**src/rtl/pcie_dllp_pkg.sv**
```systemverilog
// Shared definitions for the PCIe data link layer DLLP path: type codes,
// CRC-16 constants, transmit FSM states and body packing helpers.
package pcie_dllp_pkg;

    localparam logic [7:0] DLLP_ACK       = 8'h00;
    localparam logic [7:0] DLLP_NAK       = 8'h10;
    localparam logic [7:0] DLLP_NOP       = 8'h31;
    localparam logic [7:0] DLLP_UPDFC_P   = 8'h80;
    localparam logic [7:0] DLLP_UPDFC_NP  = 8'h90;
    localparam logic [7:0] DLLP_UPDFC_CPL = 8'hA0;

    localparam logic [15:0] DLLP_CRC_POLY = 16'h100B;
    localparam logic [15:0] DLLP_CRC_SEED = 16'hFFFF;

    typedef enum logic [1:0] {
        ST_IDLE = 2'd0,
        ST_BODY = 2'd1,
        ST_CRC  = 2'd2
    } tx_state_t;

    // Bodies are little-endian by byte: byte0 (the type) lands in [7:0].
    function automatic logic [31:0] seq_body(input logic [7:0] dtype, input logic [11:0] seq);
        return {seq[7:0], 4'h0, seq[11:8], 8'h00, dtype};
    endfunction

    function automatic logic [31:0] fc_body(input logic [7:0] dtype, input logic [7:0] hdr,
                                            input logic [11:0] data);
        return {data[7:0], hdr[1:0], 2'b00, data[11:8], 2'b00, hdr[7:2], dtype};
    endfunction

endpackage

```
**src/rtl/dllp_crc16.sv**
```systemverilog
// Combinational DLLP CRC-16 over a 4-byte body; the output is already
// complemented and bit-mapped, ready to place in the CRC beat.
module dllp_crc16
    import pcie_dllp_pkg::*;
(
    input  logic [31:0] body,
    output logic [15:0] crc
);

    logic [15:0] lfsr;

    always_comb begin
        lfsr = DLLP_CRC_SEED;
        crc  = '0;
        // Bit i of the packed body is bit (i % 8) of byte (i / 8), so a plain
        // ascending walk feeds byte0 first, bit0 first.
        for (int i = 0; i < 32; i++) begin
            if (lfsr[15] ^ body[i]) begin
                lfsr = {lfsr[14:0], 1'b0} ^ DLLP_CRC_POLY;
            end else begin
                lfsr = {lfsr[14:0], 1'b0};
            end
        end
        // CRC register bit 15 goes out as bit 0 of the first CRC byte.
        for (int k = 0; k < 16; k++) begin
            crc[k] = ~lfsr[15 - k];
        end
    end

endmodule

```
**src/rtl/dllp_tx_scheduler.sv**
```systemverilog
// Transmit-side DLLP scheduler: latches Ack/Nak/UpdateFC requests, arbitrates,
// inserts NOPs after an idle gap and streams body + CRC as two beats.
module dllp_tx_scheduler
    import pcie_dllp_pkg::*;
#(
    parameter int NOP_IDLE_CYCLES = 64,
    parameter int CNT_W           = 8
) (
    input  logic        clk,
    input  logic        rst,
    input  logic        link_up,
    input  logic        ack_req,
    input  logic [11:0] ack_seq,
    input  logic        nak_req,
    input  logic [11:0] nak_seq,
    input  logic [2:0]  fc_req,
    input  logic [23:0] fc_hdr,
    input  logic [35:0] fc_data,
    output logic [31:0] tx_data,
    output logic        tx_valid,
    output logic        tx_sop,
    output logic        tx_eop,
    input  logic        tx_ready,
    output logic        dllp_sent,
    output logic [7:0]  sent_type
);

    localparam logic [CNT_W-1:0] NOP_LIMIT = CNT_W'(NOP_IDLE_CYCLES);

    logic             ack_pend;
    logic             nak_pend;
    logic [2:0]       fc_pend;
    logic [11:0]      ack_seq_q;
    logic [11:0]      nak_seq_q;
    logic [2:0][7:0]  fc_hdr_q;
    logic [2:0][11:0] fc_data_q;
    logic [CNT_W-1:0] idle_cnt;

    tx_state_t   state;
    logic [15:0] crc_q;
    logic [7:0]  type_q;

    logic        any_pend;
    logic        nop_due;
    logic        start;
    logic        crc_done;
    logic [31:0] sel_body;
    logic [7:0]  sel_type;
    logic        take_nak;
    logic        take_ack;
    logic [2:0]  take_fc;
    logic [15:0] sel_crc;

    always_comb begin
        any_pend = nak_pend | ack_pend | (|fc_pend);
        nop_due  = (NOP_IDLE_CYCLES != 0) && (idle_cnt == NOP_LIMIT);
        start    = (state == ST_IDLE) && link_up && (any_pend || nop_due);
        crc_done = (state == ST_CRC) && tx_ready;
    end

    // Fixed priority: Nak > Ack > FC-P > FC-NP > FC-Cpl > NOP.
    always_comb begin
        sel_body = {24'h000000, DLLP_NOP};
        sel_type = DLLP_NOP;
        take_nak = 1'b0;
        take_ack = 1'b0;
        take_fc  = 3'b000;
        if (nak_pend) begin
            sel_body = seq_body(DLLP_NAK, nak_seq_q);
            sel_type = DLLP_NAK;
            take_nak = 1'b1;
        end else if (ack_pend) begin
            sel_body = seq_body(DLLP_ACK, ack_seq_q);
            sel_type = DLLP_ACK;
            take_ack = 1'b1;
        end else if (fc_pend[0]) begin
            sel_body   = fc_body(DLLP_UPDFC_P, fc_hdr_q[0], fc_data_q[0]);
            sel_type   = DLLP_UPDFC_P;
            take_fc[0] = 1'b1;
        end else if (fc_pend[1]) begin
            sel_body   = fc_body(DLLP_UPDFC_NP, fc_hdr_q[1], fc_data_q[1]);
            sel_type   = DLLP_UPDFC_NP;
            take_fc[1] = 1'b1;
        end else if (fc_pend[2]) begin
            sel_body   = fc_body(DLLP_UPDFC_CPL, fc_hdr_q[2], fc_data_q[2]);
            sel_type   = DLLP_UPDFC_CPL;
            take_fc[2] = 1'b1;
        end
    end

    dllp_crc16 u_crc (
        .body (sel_body),
        .crc  (sel_crc)
    );

    // A new pulse wins over consumption in the same cycle, so it is never lost.
    always_ff @(posedge clk) begin
        if (rst) begin
            ack_pend  <= 1'b0;
            nak_pend  <= 1'b0;
            fc_pend   <= 3'b000;
            ack_seq_q <= '0;
            nak_seq_q <= '0;
            fc_hdr_q  <= '0;
            fc_data_q <= '0;
            idle_cnt  <= '0;
        end else begin
            if (ack_req) ack_seq_q <= ack_seq;
            if (nak_req) nak_seq_q <= nak_seq;
            for (int i = 0; i < 3; i++) begin
                if (fc_req[i]) begin
                    fc_hdr_q[i]  <= fc_hdr[8*i +: 8];
                    fc_data_q[i] <= fc_data[12*i +: 12];
                end
            end

            if (!link_up) begin
                ack_pend <= 1'b0;
                nak_pend <= 1'b0;
                fc_pend  <= 3'b000;
            end else begin
                if (nak_req) nak_pend <= 1'b1;
                else if (start && take_nak) nak_pend <= 1'b0;

                // A Nak supersedes any outstanding Ack.
                if (nak_req) ack_pend <= 1'b0;
                else if (ack_req) ack_pend <= 1'b1;
                else if (start && take_ack) ack_pend <= 1'b0;

                for (int i = 0; i < 3; i++) begin
                    if (fc_req[i]) fc_pend[i] <= 1'b1;
                    else if (start && take_fc[i]) fc_pend[i] <= 1'b0;
                end
            end

            if (!link_up || crc_done) begin
                idle_cnt <= '0;
            end else if ((state == ST_IDLE) && !any_pend && (idle_cnt != NOP_LIMIT)) begin
                idle_cnt <= idle_cnt + CNT_W'(1);
            end
        end
    end

    // Valid/ready: a beat transfers on a cycle with tx_valid & tx_ready; while
    // tx_valid is high and tx_ready low, tx_data/tx_sop/tx_eop hold unchanged.
    always_ff @(posedge clk) begin
        if (rst) begin
            state     <= ST_IDLE;
            tx_valid  <= 1'b0;
            tx_sop    <= 1'b0;
            tx_eop    <= 1'b0;
            tx_data   <= '0;
            dllp_sent <= 1'b0;
            sent_type <= '0;
            crc_q     <= '0;
            type_q    <= '0;
        end else begin
            dllp_sent <= 1'b0;
            case (state)
                ST_IDLE: begin
                    if (start) begin
                        state    <= ST_BODY;
                        tx_valid <= 1'b1;
                        tx_sop   <= 1'b1;
                        tx_eop   <= 1'b0;
                        tx_data  <= sel_body;
                        crc_q    <= sel_crc;
                        type_q   <= sel_type;
                    end
                end
                ST_BODY: begin
                    if (tx_ready) begin
                        state   <= ST_CRC;
                        tx_sop  <= 1'b0;
                        tx_eop  <= 1'b1;
                        tx_data <= {16'h0000, crc_q};
                    end
                end
                ST_CRC: begin
                    if (tx_ready) begin
                        state     <= ST_IDLE;
                        tx_valid  <= 1'b0;
                        tx_eop    <= 1'b0;
                        tx_data   <= '0;
                        dllp_sent <= 1'b1;
                        sent_type <= type_q;
                    end
                end
                default: begin
                    state    <= ST_IDLE;
                    tx_valid <= 1'b0;
                    tx_sop   <= 1'b0;
                    tx_eop   <= 1'b0;
                    tx_data  <= '0;
                end
            endcase
        end
    end

endmodule

```
**config.mk**
```make
export PLATFORM = asap7
export DESIGN_NAME = dllp_tx_scheduler
export DESIGN_NICKNAME = d
export VERILOG_FILES = /design/src/rtl/pcie_dllp_pkg.sv /design/src/rtl/dllp_crc16.sv /design/src/rtl/dllp_tx_scheduler.sv
export SDC_FILE = /design/constraint.sdc
export NUM_CORES = 1
export LEC_CHECK = 0
export ABC_CLOCK_PERIOD_IN_PS = 385
export BUFFER_PORTS_ARGS = -buffer_cell BUFx2_ASAP7_75t_R
export CAP_MARGIN = 5
export CELL_PAD_IN_SITES_DETAIL_PLACEMENT = 0
export CELL_PAD_IN_SITES_GLOBAL_PLACEMENT = 1
export CORE_ASPECT_RATIO = 1.1
export CORE_MARGIN = 1
export CORE_UTILIZATION = 42
export CORNER = TC
export DETAILED_ROUTE_END_ITERATION = 16
export HOLD_SLACK_MARGIN = 3.0
export MAX_ROUTING_LAYER = M5
export PLACE_DENSITY = 0.82
export SYNTH_ARGS = -nofsm -noshare
export SYNTH_HDL_FRONTEND = slang
export SYNTH_SLANG_ARGS = --single-unit
```
**constraint.sdc**
```tcl
# times in ps, capacitances in fF
create_clock -name clk -period 385 [get_ports clk]
set_input_delay 77 -clock clk [delete_from_list [all_inputs] [get_ports clk]]
set_output_delay 77 -clock clk [all_outputs]
set_load 0.5 [all_outputs]
```
---- Word-level counts from Yosys, hierarchy flattened ----
Index checks and enable logic that the tools add are counted.
word-level totals
  output and inout port bits .............. 44
  bits in registers ....................... 167
  input bits .............................. 93
cells by class
  reductions and logical operators ........ 30
  bitwise logic cells ..................... 83
  multiplexer cells ....................... 78
  add/sub/neg operators ................... 1
  equal/unequal tests ..................... 7
operators with widths
  cell                   number
  $mux W13               32
  $mux W32               8
  $not A4 Y4             31
  $pmux W32 S3           1
  $mux W8                5
  $xor A1 B1 Y1          28
  $mux W1                22
  $not A1 Y1             19
  $logic_and A1 B1 Y1    10
  $reduce_bool A2 Y1     5
  $pmux W1 S3            3
  $reduce_and A3 Y1      3
  $add A8 B1 Y8 const B  1
  $eq A8 B7 Y1 const B   1
  $mux W2                4
  $ne A8 B7 Y1 const B   1
  $mux W3                2
  $ne A2 B2 Y1 const B   3
  $pmux W2 S3            1
  $reduce_or A2 Y1       3
  $reduce_or A3 Y1       2
  $reduce_and A2 Y1      2
  $xor A1 B1 Y1 const A  3
  $eq A2 B1 Y1 const B   1
  other kinds (5)        8

---- Logic depth before layout (Yosys ltp) ----
Gate-level depths: netlist of the first run.
  depth in word-level cells ............... 69
  gate-level depth with buffers ........... 13
  mapped depth without buffers ............ 11

---- Hierarchy ----
A second synthesis of the first run with hierarchy kept.
second synthesis, totals
  cells, all modules ...................... 868
  area, all modules ....................... 121.408 um2
by module, submodules not included
  module             area an instance (um2)  cells each  instances  seq. area each (um2)
  dllp_tx_scheduler  102.250                 749         1          45.490
  dllp_crc16         19.158                  119         1          0.000

---- Worst setup path before layout of the first run ----
Ideal clock, no wire load.
  kind .................................... reg-to-reg
  from .................................... register fc_pend[1]
  to ...................................... register crc_q[1]
  setup slack ............................. -59.7 ps
  clock period less this slack ............ 444.7 ps
  stages on the path, launching flop included .. 13
  data required time ...................... 364.8 ps
  arrival ................................. 424.5 ps
  cell sequence ........................... DFFHQNx1 > BUFx6f > OA21x2 > OA31x2 > OR4x1 > AND3x2 > XNOR2x1 > XOR2x2 > OR3x1 > AO21x2 > NAND2x1 > XNOR2x1 > OA211x2
between the ends
  word-level cells in the longest chain between the ends .. 39
RTL lines
  item                              RTL line                  text
  start: declaration                dllp_tx_scheduler.sv:32   logic [2:0] fc_pend;
  start signal: assignment          dllp_tx_scheduler.sv:101  fc_pend <= 3'b000;
  start signal: assignment          dllp_tx_scheduler.sv:120  fc_pend <= 3'b000;
  start signal: indexed assignment  dllp_tx_scheduler.sv:131  if (fc_req[i]) fc_pend[i] <= 1'b1;
  $mux W32                          dllp_tx_scheduler.sv:80   end else if (fc_pend[1]) begin
  $mux W32                          dllp_tx_scheduler.sv:76   end else if (fc_pend[0]) begin
  $mux W32                          dllp_tx_scheduler.sv:72   end else if (ack_pend) begin
  $mux W32                          dllp_tx_scheduler.sv:68   if (nak_pend) begin
  $xor A1 B1 Y1                     dllp_crc16.sv:18          if (lfsr[15] ^ body[i]) begin
  $mux W13                          dllp_crc16.sv:18
  $not A4 Y4 (no source line)       --
  $mux W13 (2 in a row)             dllp_crc16.sv:18
  [13 not listed]                   --
  $mux W13                          dllp_crc16.sv:18
  $not A4 Y4 (no source line)       --
  $mux W13 (2 in a row)             dllp_crc16.sv:18
  $not A4 Y4 (no source line)       --
  $mux W13 (9 in a row)             dllp_crc16.sv:18
  $not A4 Y4 (no source line)       --
  $mux W13                          dllp_crc16.sv:18
  $not A1 Y1                        dllp_crc16.sv:26          crc[k] = ~lfsr[15 - k];
  end signal: assignment            dllp_tx_scheduler.sv:167  crc_q <= sel_crc;
  end: declaration                  dllp_tx_scheduler.sv:40   logic [15:0] crc_q;
Parallel ways exist; a longest one is shown, timed or not.
A chain may end at the register's enable or synchronous reset.

---- Final worst setup path of the first run ----
  from .................................... register fc_pend[1]
  to ...................................... register crc_q[12]
between the ends
  word-level cells in the longest chain between the ends .. 38
RTL lines
  item                                                          RTL line
  $mux W32                                                      dllp_tx_scheduler.sv:80
  $mux W32                                                      dllp_tx_scheduler.sv:76
  $mux W32                                                      dllp_tx_scheduler.sv:72
  $mux W32                                                      dllp_tx_scheduler.sv:68
  $mux W13                                                      dllp_crc16.sv:18
  $mux W13 or $not A4 Y4 (tied branches) (2 in a row)           --
  $mux W13                                                      dllp_crc16.sv:18
  $mux W13 or $not A4 Y4 (tied branches)                        --
  [21 not listed]                                               --
  $xor A1 B1 Y1, or another cell as far along                   dllp_crc16.sv:18
  $mux W13                                                      dllp_crc16.sv:18
  $not A4 Y4 (no source line), or another cell as far along     --
  $mux W13 or $not A4 Y4 (tied branches)                        --
  $mux W13                                                      dllp_crc16.sv:18
  $not A4 Y4 (no source line) or $xor A1 B1 Y1 (tied branches)  --
  $mux W13                                                      dllp_crc16.sv:18
  $not A1 Y1                                                    dllp_crc16.sv:26
Parallel ways exist; a longest one is shown, timed or not.

==> run_results.csv, run 1 <==
group,metric,value,unit
timing,hold_viol,0,
grt,grt_pass1_vias,8070,
routing,wl_per_cell,2.07,um
critical_path,worstPathArrival,534,ps
timing,rsz0062_at_grt,"yes",
pwr,p_sw_frac,0.313,
run_status,violations,"negative setup slack",
yosys,syn_avg_cell_area,0.136,um^2
min_path,hold_class,"input pin to flip-flop",
yosys,ys_ff_latch,156,
layout,area_delta_synth_final,24.9,%
timing,relSlewSlack,0.342,
clock_network,cts_made_buffers,17,
routing,via_count,8530,
grt,grt_max_degree,85,
placement,post-place-ws,-63.3,ps
timing,setup_viol,16,
routing,detail_route.iter0.violations,249,
critical_path,reg2regPathDepth,12,
grt,grt_pass1_wl,4020,um
clock_network,cts.sinks,156,
placement,placed_cells,1209,
grt,grt_usage,0.115,
routing,drc_errors,0,
min_path,holdPathEnd,"fc_pend[0]",
floorplan,die_area,356,um^2
yosys,synth_area,119,um^2
timing,slew_violations,0,
pwr,ir_worst_vdd,5180,uV
yosys,netlist_instances,881,
pwr,p_int,1.20,mW
layout,fin_nets,1209,
yosys,yosysWarnings,1,
clock_network,tritoncts,"done",
pwr,leakage,138,nW
pwr,switchingPower,0.548,mW
timing,fin_crit,453,ps
critical_path,critical_path.max_fanout,7,
pwr,power_density,11700,nW/um^2
floorplan,die_height,19.7,um
critical_path,crit_type,"flip-flop to flip-flop",
floorplan,ios,137,
pwr,total_power,1.75,mW
placement,place.gp.congestion,0.632,
clock_network,clock_latency,88,ps
routing,wl,2600,um
floorplan,fp.dieW,18.1,um
pwr,pwr-share-comb,0.409,
critical_path,crit_path_end_kind,"flip-flop",
min_path,hp-start,"fc_req[0]",
grt,overflow,0,
timing,fmax,2210,MHz
layout,fillers,1506,
timing,hold_ws,16.1,ps
min_path,hold_depth,2,
critical_path,r2r_end,"crc_q[12]",
routing,ant_nets,0,
critical_path,worstPathRequired,466,ps
floorplan,core_region_area,281,um^2
layout,fin_cells,1259,
placement,dpl.hpwl,2020,um
timing,fin_ws,-68.2,ps
floorplan,start_util,0.424,
layout,diodes,0,
routing,viasPerCell,6.78,
routing,dr.pass1.iters,4,
pwr,pwr-share-clk,0.271,
timing,final.period_utilization,1.18,
run,max_cap_viol_count,0,
timing,tightest_slew,210,ps
yosys,synth_cell_types,43,
clock_network,htreeDepth,4,
run_status,status,"complete, but fails checks",
layout,final_common_cell,"DFFHQNx1",
clock_network,clockRootBuffer,"BUFx4",
clock_network,clock_path_buffers,2,
yosys,seq_area_frac_synth,0.381,
timing,final.setup_skew,7.60,ps
critical_path,startpoint_type,"flip-flop",
layout,fin_util,0.530,
critical_path,crit-reg2reg-launch,"fc_pend[1]",
placement,io_buffers,130,
critical_path,r2r_slack,-68,ps
layout,final_layout_size_suffix_gt1_frac,0.547,
pwr,pwr-share-seq,0.321,
layout,layout_common_cells,"DFFHQNx1, BUFx2, NAND2x1",
floorplan,num_rows,65,
clock_network,cts.clk_slew.worst_paths,18,ps
-- per-stage QoR --
stage	setup TNS [ps]	instance area [um^2]
2_1_floorplan	-592	120
4_1_cts	-859	148
3_5_place_dp	-897	140
3_3_place_gp	-815	140
6_report	-927	149
5_1_grt	-1135	149
-- state kept, by name, indices dropped and copies added (netlist names) --
register	count
fc_hdr_q	24
state	2
nak_seq_q	12
idle_cnt	8
fc_pend	3
ack_pend	1
ack_seq_q	12
tx_valid	1
crc_q	16
dllp_sent	1
tx_sop	1
tx_data	30
fc_data_q	36
type_q	4
nak_pend	1
sent_type	4
-- cell type report --
cell class / instances / area (um^2) / area share
clock buffer: 19 / 4.01 / 0.0269
clock inverter: 13 / 2.68 / 0.0180
inverter: 60 / 2.68 / 0.0180
multi-input combinational: 597 / 66.7 / 0.447
sequential: 156 / 45.5 / 0.305
tap: 130 / 3.79 / 0.0254
tie: 6 / 0.262 / 0.00176
timing repair buffer: 278 / 23.6 / 0.158
-- cells in the mapped netlist, drive strengths merged --
| library cell | n | area share |
|---|---|---|
| AO22 | 5 | 0.0055 |
| NAND3 | 4 | 0.0054 |
| XOR2 | 19 | 0.026 |
| TIELO | 1 | 0.00037 |
| AO221 | 2 | 0.0024 |
| OR2 | 7 | 0.0051 |
| OA21 | 53 | 0.045 |
| AOI22 | 1 | 0.0012 |
| OA222 | 6 | 0.0088 |
| BUF | 67 | 0.045 |
| OA211 | 123 | 0.12 |
| AOI21 | 11 | 0.011 |
| NOR2 | 24 | 0.018 |
| AND3 | 13 | 0.0098 |
| OA22 | 5 | 0.0061 |
| XNOR2 | 52 | 0.071 |
| OAI21 | 11 | 0.011 |
| OA31 | 2 | 0.0037 |
| AO21 | 35 | 0.026 |
| OAI22 | 9 | 0.011 |
| NOR3 | 3 | 0.0040 |
| OR3 | 34 | 0.025 |
| OA33 | 3 | 0.0037 |
| INV | 60 | 0.022 |
| AOI211 | 4 | 0.0059 |
| NAND2 | 133 | 0.098 |
| OR4 | 3 | 0.0026 |
| DFFHQN | 156 | 0.38 |
| AND2 | 31 | 0.023 |
| AND4 | 4 | 0.0034 |
-- cell families after synthesis --
group,after synthesis,synth area share
other cells,1,0.000366
buf+inv,127,0.0670
compound gates,270,0.261
simple gates,256,0.194
flops,156,0.381
xor+xnor,71,0.0967
-- power groups by stage --
stage / clock network [mW] / logic [mW] / registers (mW)
finish: 0.474 / 0.716 / 0.563
global route: 0.495 / 0.743 / 0.564
CTS: 0.479 / 0.704 / 0.563
detailed placement: 0 / 0.698 / 0.580
global placement: 0 / 0.693 / 0.580
floorplan: 0 / 0.553 / 0.575
-- worst max path at each step --
stage	cells after the start	startpoint	slack, ps	to
floorplan	12	fc_pend[1]	-53	crc_q[12]
global placement	12	fc_pend[0]	-58	crc_q[12]
detailed placement	12	fc_pend[0]	-63	crc_q[12]
CTS	12	fc_pend[1]	-67	crc_q[12]
global route	14	fc_pend[1]	-77	crc_q[12]
finish	12	fc_pend[1]	-68	crc_q[12]
-- layer usage --
layer | track usage | routed length [um]
M3 | 0.182 | 1320
M5 | 0.0289 | 111
M6 | - | 0
M4 | 0.0230 | 165
M2 | 0.196 | 1010
M7 | - | 0
-- repair_timing --
item / in CTS / in global routing
gates cloned: 1 / 4
gates resized for setup: 5 / 14
pin swaps: 16 / 10
setup buffers: 5 / 10
hold buffers: 0 / 0
endpoints found under the setup margin: 28 / 21
-- critical path: stages (launching register included) --
cell and delay (ps):
DFFHQNx1 65, BUFx6f 29, OA21x2 26, OA31x2 30, OR4x1 38, AND3x2 25, XOR2x2 31, XOR2x2 34
XNOR2x2 37, AO21x2 33, AND3x1 23, OR4x1 37, OA211x2 35
Note: power is estimated with default switching activity, not from simulation.
==> run 2: changes to the inputs <==
- TNS_END_PERCENT: unset -> 30
==> run 2 against run 1 <==
Effect of this change: the run still ends with negative setup slack unresolved; worst hold slack worse by 3.0 ps; utilization down 0.46 points; sequential power about the same; critical path depth stayed put; clock-buffer cell count decreased by 1; non-clock buffer count is 4 lower; total power down 2.0%; clock skew grew 2.2 ps; setup slack worse by 3.9 ps; clock power is 7.2% lower; die area stayed put; critical path type unchanged; critical endpoint unchanged; largest cell class unchanged; largest power group unchanged; highest routed layer unchanged.
==> run_results.csv, run 2 (synthesized netlist as in run 1, its figures left out) <==
group,metric,value,unit
routing,detail_route.iter0.violations,275,
floorplan,fp.dieW,18.1,um
critical_path,worstPathRequired,465,ps
critical_path,crit_slowest_cell,"DFFHQNx1",
grt,grt_max_degree,85,
layout,layout_common_cells,"DFFHQNx1, BUFx2, NAND2x1",
clock_network,cts.sinks,156,
clock_network,postCtsHoldBufs,0,
floorplan,num_rows,65,
critical_path,r2r_end,"crc_q[12]",
timing,relSlewSlack,0.355,
timing,fin_tns_setup,-916,ps
layout,reg_top3,"fc_data_q x36, tx_data x30, fc_hdr_q x24",
clock_network,cts_made_buffers,17,
critical_path,startpoint_type,"flip-flop",
critical_path,crit_path_end_kind,"flip-flop",
timing,fin_ws,-72.1,ps
timing,fin_crit,457,ps
layout,final_layout_size_suffix_gt1_frac,0.543,
routing,dr.pass1.iters,4,
critical_path,crit_chain,"BUFx6f -> OA21x2 -> OA31x2 -> OR4x1 -> AND3x4 -> XOR2x2 -> XOR2x2 -> XNOR2x2 -> AO21x2 -> AND3x1 -> OR4x1 -> OA211x2",
routing,via_count,8514,
placement,dpl.hpwl,1980,um
routing,wl_per_cell,2.00,um
critical_path,critical-path-max-stage-delay,65,ps
routing,wl,2510,um
timing,final.period_utilization,1.19,
clock_network,tritoncts,"done",
timing,setup_viol,16,
grt,grt_pass1_vias,7981,
min_path,hp-start,"fc_req[2]",
placement,io_buffers,130,
run_status,violations,"negative setup slack",
placement,place_area,140,um^2
run_status,status,"complete, but fails checks",
clock_network,clock_path_buffers,2,
routing,drc_errors,0,
timing,rsz0062_at_grt,"yes",
layout,finalInstanceArea,148,um^2
clock_network,clockRootBuffer,"BUFx4",
clock_network,clock_latency,91,ps
critical_path,worstPathArrival,537,ps
floorplan,die_area,356,um^2
critical_path,crit-reg2reg-launch,"fc_pend[1]",
timing,fmax,2190,MHz
pwr,power_density,11600,nW/um^2
layout,area_delta_synth_final,23.8,%
min_path,hold_depth,2,
grt,grt_usage,0.112,
routing,viasPerCell,6.78,
clock_network,cts.clk_slew.worst_paths,18,ps
min_path,hold_class,"input pin to flip-flop",
pwr,leakage,136,nW
pwr,ir_worst_vdd,5240,uV
layout,fin_nets,1205,
layout,final_common_cell,"DFFHQNx1",
layout,diodes,0,
timing,tightest_slew,206,ps
min_path,holdPathEnd,"fc_pend[2]",
layout,fin_cells,1255,
grt,overflow,0,
critical_path,critical_path.max_fanout,8,
layout,top_register,"fc_data_q",
placement,placed_cells,1209,
placement,place.gp.congestion,0.648,
layout,largest_reg_flops,36,
critical_path,crit_type,"flip-flop to flip-flop",
timing,hold_viol,0,
floorplan,start_util,0.424,
critical_path,reg2regPathDepth,12,
run,max_cap_viol_count,0,
routing,ant_nets,0,
floorplan,core_region_area,281,um^2
timing,slew_violations,0,
clock_network,htreeDepth,4,
floorplan,ios,137,
critical_path,r2r_slack,-72,ps
timing,final.setup_skew,9.82,ps
floorplan,die_height,19.7,um
grt,grt_pass1_wl,3920,um
run 2: changes by cell type in the layout (fill, tap and decap cells not counted), sizes merged:
cell  before  now
INV       68   69
BUF      297  292
run 2: stage by stage:
stage | hold slack [ps] | total power, mW | util | worst slack (ps)
floorplan | 58.7 | 1.13 | - | -52.7
global placement | 61.6 | 1.26 | 0.498 | -61.0
detailed placement | 62.0 | 1.27 | 0.498 | -65.3
CTS | 13.8 | 1.70 | 0.521 | -65.5
global route | 8.95 | 1.77 | 0.526 | -83.6
finish | 13.1 | 1.72 | 0.526 | -72.1
run 2: critical path, delay by kind of cell (launching register included):
kind	cells	cell delay (ps)
AND/OR/NAND/NOR	4	127
AO/OA/AOI/OAI	4	123
XOR/XNOR	3	101
flip-flops	1	65
buffers and inverters	1	30
run 2: area by class of cell:
type                            count  area, um^2
Sequential cell                   156        45.5
Inverter                           60        2.68
Tap cell                          130        3.79
Clock buffer                       18        3.57
Fill cell                        1471         134
Tie cell                            6       0.262
Multi-Input combinational cell    597        66.4
Timing Repair Buffer              274        23.1
Clock inverter                     14        2.61
run 2: worst max-delay path by stage:
stage | from | endpoint | slack, ps | cells after the start
floorplan | fc_pend[1] | crc_q[12] | -53 | 12
global placement | fc_pend[1] | crc_q[9] | -61 | 12
detailed placement | fc_pend[1] | crc_q[9] | -65 | 12
CTS | fc_pend[1] | crc_q[12] | -66 | 11
global route | fc_pend[1] | crc_q[12] | -84 | 12
finish | fc_pend[1] | crc_q[12] | -72 | 12
run 2: power breakdown:
| part | internal (mW) | switching, mW |
|---|---|---|
| logic | 0.431 | 0.285 |
| clock network | 0.218 | 0.222 |
| registers | 0.534 | 0.0289 |
| total | 1.18 | 0.536 |
run 2: repair_timing:
| action | CTS | global route |
|---|---|---|
| setup endpoints to repair | 46 | 49 |
| gates resized for setup | 2 | 11 |
| gates cloned | 0 | 0 |
| pin swaps | 4 | 20 |
| setup buffers | 3 | 11 |
run 2: metal layers:
layer / global-route usage / wire (um) / up-vias
M6: - / 0 / 0
M2: 0.196 / 996 / 4502
M7: - / 0 / -
M3: 0.171 / 1220 / 431
M5: 0.0293 / 122 / 0
M4: 0.0226 / 180 / 98
M1: - / - / 3483
==> run 3: changes to the inputs <==
--- a/config.mk
+++ b/config.mk
@@ -14,8 +14,10 @@
 export CORE_MARGIN = 1
-export CORE_UTILIZATION = 42
+export CORE_UTILIZATION = 43
 export CORNER = TC
+export CTS_BUF_LIST = BUFx4_ASAP7_75t_R BUFx8_ASAP7_75t_R
 export DETAILED_ROUTE_END_ITERATION = 16
+export GPL_ROUTABILITY_DRIVEN = 0
 export HOLD_SLACK_MARGIN = 3.0
 export MAX_ROUTING_LAYER = M5
-export PLACE_DENSITY = 0.82
+export PLACE_DENSITY = 0.83
 export SYNTH_ARGS = -nofsm -noshare
==> constraint.sdc (replaced) <==
# times in ps, capacitances in fF
create_clock -name clk -period 385 [get_ports clk]
set_input_delay 38.5 -clock clk [delete_from_list [all_inputs] [get_ports clk]]
set_output_delay 38.5 -clock clk [all_outputs]
set_load 0.5 [all_outputs]
==> run 3 against run 2 <==
Effect of this change: the run still ends with negative setup slack unresolved; clock skew shrank 4.2 ps; cell area grew 7.2%; utilization grew 5.5 points; combinational power grew 3.5%; routed wire length grew 8.3%; die area shrank 2.1%; cell count grew 13%; sequential power is essentially flat; critical path depth is the same; clock-buffer cell count is the same; total power shrank 2.0%; critical endpoint unchanged.
==> run_results.csv, run 3 (synthesized netlist as in run 1, its figures left out) <==
group,metric,value,unit
run_status,status,"complete, but fails checks",
run_status,violations,"negative setup slack",
grt,grt_most_used_layer,"M2",
grt,grt_pass1_wl,4200,um
placement,placed_cells,1200,
run,max_cap_viol_count,0,
routing,ant_nets,0,
clock_network,htreeDepth,4,
floorplan,ios,137,
grt,grt_usage,0.121,
clock_network,cts_made_buffers,17,
pwr,pwr-share-clk,0.226,
grt,grt_max_degree,77,
pwr,pwr-share-seq,0.334,
layout,reg_top3,"fc_data_q x36, tx_data x30, fc_hdr_q x24",
floorplan,fp.dieW,17.9,um
routing,drc_errors,0,
pwr,leakage,145,nW
floorplan,core_region_area,273,um^2
pwr,p_sw_frac,0.316,
routing,wl_per_cell,1.92,um
critical_path,worstPathRequired,460,ps
critical_path,crit-reg2reg-launch,"fc_pend[1]",
grt,grt_pass1_vias,8661,
timing,rsz0062_at_grt,"yes",
critical_path,crit_type,"flip-flop to flip-flop",
pwr,switchingPower,0.531,mW
min_path,holdPathEnd,"fc_hdr_q[19]",
critical_path,r2r_slack,-71,ps
placement,dpl.hpwl,2000,um
clock_network,clock_path_buffers,2,
clock_network,tritoncts,"done",
timing,hold_ws,7.73,ps
grt,use_m4,0.0221,
timing,fmax,2190,MHz
critical_path,critical_path.max_fanout,8,
critical_path,reg2regPathDepth,12,
timing,tightest_slew,202,ps
layout,fin_cells,1417,
layout,fin_util,0.580,
floorplan,die_area,349,um^2
timing,fin_crit,456,ps
layout,top_register,"fc_data_q",
pwr,p_int,1.15,mW
placement,place_area,139,um^2
floorplan,num_rows,64,
timing,setup_viol,16,
timing,slew_violations,0,
grt,use_m3,0.197,
timing,fin_ws,-70.7,ps
layout,area_delta_synth_final,32.8,%
routing,viasPerCell,6.61,
layout,final_layout_size_suffix_gt1_frac,0.600,
routing,dr.pass1.iters,4,
timing,relSlewSlack,0.368,
grt,grtUsagem2,0.201,
floorplan,start_util,0.437,
layout,largest_reg_flops,36,
layout,fillers,1348,
layout,final_common_cell,"BUFx2",
timing,final.setup_skew,5.57,ps
placement,post-place-ws,-63.5,ps
clock_network,cts.clk_slew.worst_paths,19,ps
placement,io_buffers,130,
floorplan,die_height,19.5,um
pwr,power_density,10600,nW/um^2
layout,diodes,0,
layout,finalInstanceArea,159,um^2
timing,hold_viol,0,
layout,fin_nets,1369,
clock_network,cts.sinks,156,
pwr,pwr-share-comb,0.440,
min_path,hp-start,"fc_hdr[19]",
timing,final.period_utilization,1.18,
min_path,hold_depth,3,
routing,detail_route.iter0.violations,204,
critical_path,r2r_end,"crc_q[12]",
routing,wl,2720,um
pwr,ir_worst_vdd,4520,uV
critical_path,crit_path_end_kind,"flip-flop",
clock_network,clock_latency,82,ps
critical_path,startpoint_type,"flip-flop",
min_path,hold_class,"input pin to flip-flop",
grt,overflow,0,
routing,via_count,9372,
clock_network,clockRootBuffer,"BUFx4",
critical_path,worstPathArrival,531,ps
layout,layout_common_cells,"BUFx2, DFFHQNx1, NAND2x1",
run 3: repair_timing:
action,CTS,global route
pin swaps,4,25
resized for setup,9,6
gates cloned,1,0
hold buffers,141,32
hold endpoints to repair,90,32
endpoints found under the setup margin,29,35
setup buffers,1,10
run 3: worst max path at each step:
stage	slack, ps	start	endpoint
after floorplan	-53	fc_pend[1]	crc_q[12]
after global placement	-58	fc_pend[1]	crc_q[12]
after CTS	-69	fc_pend[1]	crc_q[12]
after global routing	-80	fc_pend[1]	crc_q[12]
after detailed placement	-64	fc_pend[1]	crc_q[12]
final	-71	fc_pend[1]	crc_q[12]
run 3: layout make-up:
type	count	area [um^2]	area share
clock inverter	14	1.79	0.0113
tie	6	0.262	0.00165
tap	128	3.73	0.0235
clock buffer	18	3.08	0.0194
sequential	156	45.5	0.287
inverter	60	2.68	0.0169
timing repair buffer	438	35.0	0.220
multi-input combinational	597	66.6	0.420
run 3: layer usage:
layer  part of all wire  vias to the layer above  wire length (um)
M1                    -                     3812                 -
M2                 0.38                     5019              1040
M3                 0.52                      449              1400
M4                0.066                       92               181
M5                0.037                        0               102
M6                    0                        0                 0
M7                    0                        -                 0
run 3: worst max-delay path, cell delays in order, from the launching register on:
cell and delay (ps):
DFFHQNx1 65, BUFx6f 30, OA21x2 24, OA31x2 30, OR4x1 43, AND3x4 29
XOR2x2 30, XOR2x2 35, XNOR2x2 37, AO21x2 33, AND3x1 25, OR4x1 33
OA211x2 35
run 3: power by group through the flow:
stage | clock (mW) | combinational (mW) | sequential [mW]
6_report | 0.381 | 0.740 | 0.562
5_1_grt | 0.396 | 0.771 | 0.564
4_1_cts | 0.382 | 0.722 | 0.563
3_5_place_dp | 0 | 0.694 | 0.580
3_3_place_gp | 0 | 0.688 | 0.580
2_1_floorplan | 0 | 0.554 | 0.575
run 3: metrics by stage:
stage | power (mW) | setup TNS [ps]
after floorplan | 1.13 | -614
after global placement | 1.27 | -771
after detailed placement | 1.27 | -858
after CTS | 1.67 | -872
after global routing | 1.73 | -1081
final | 1.68 | -903
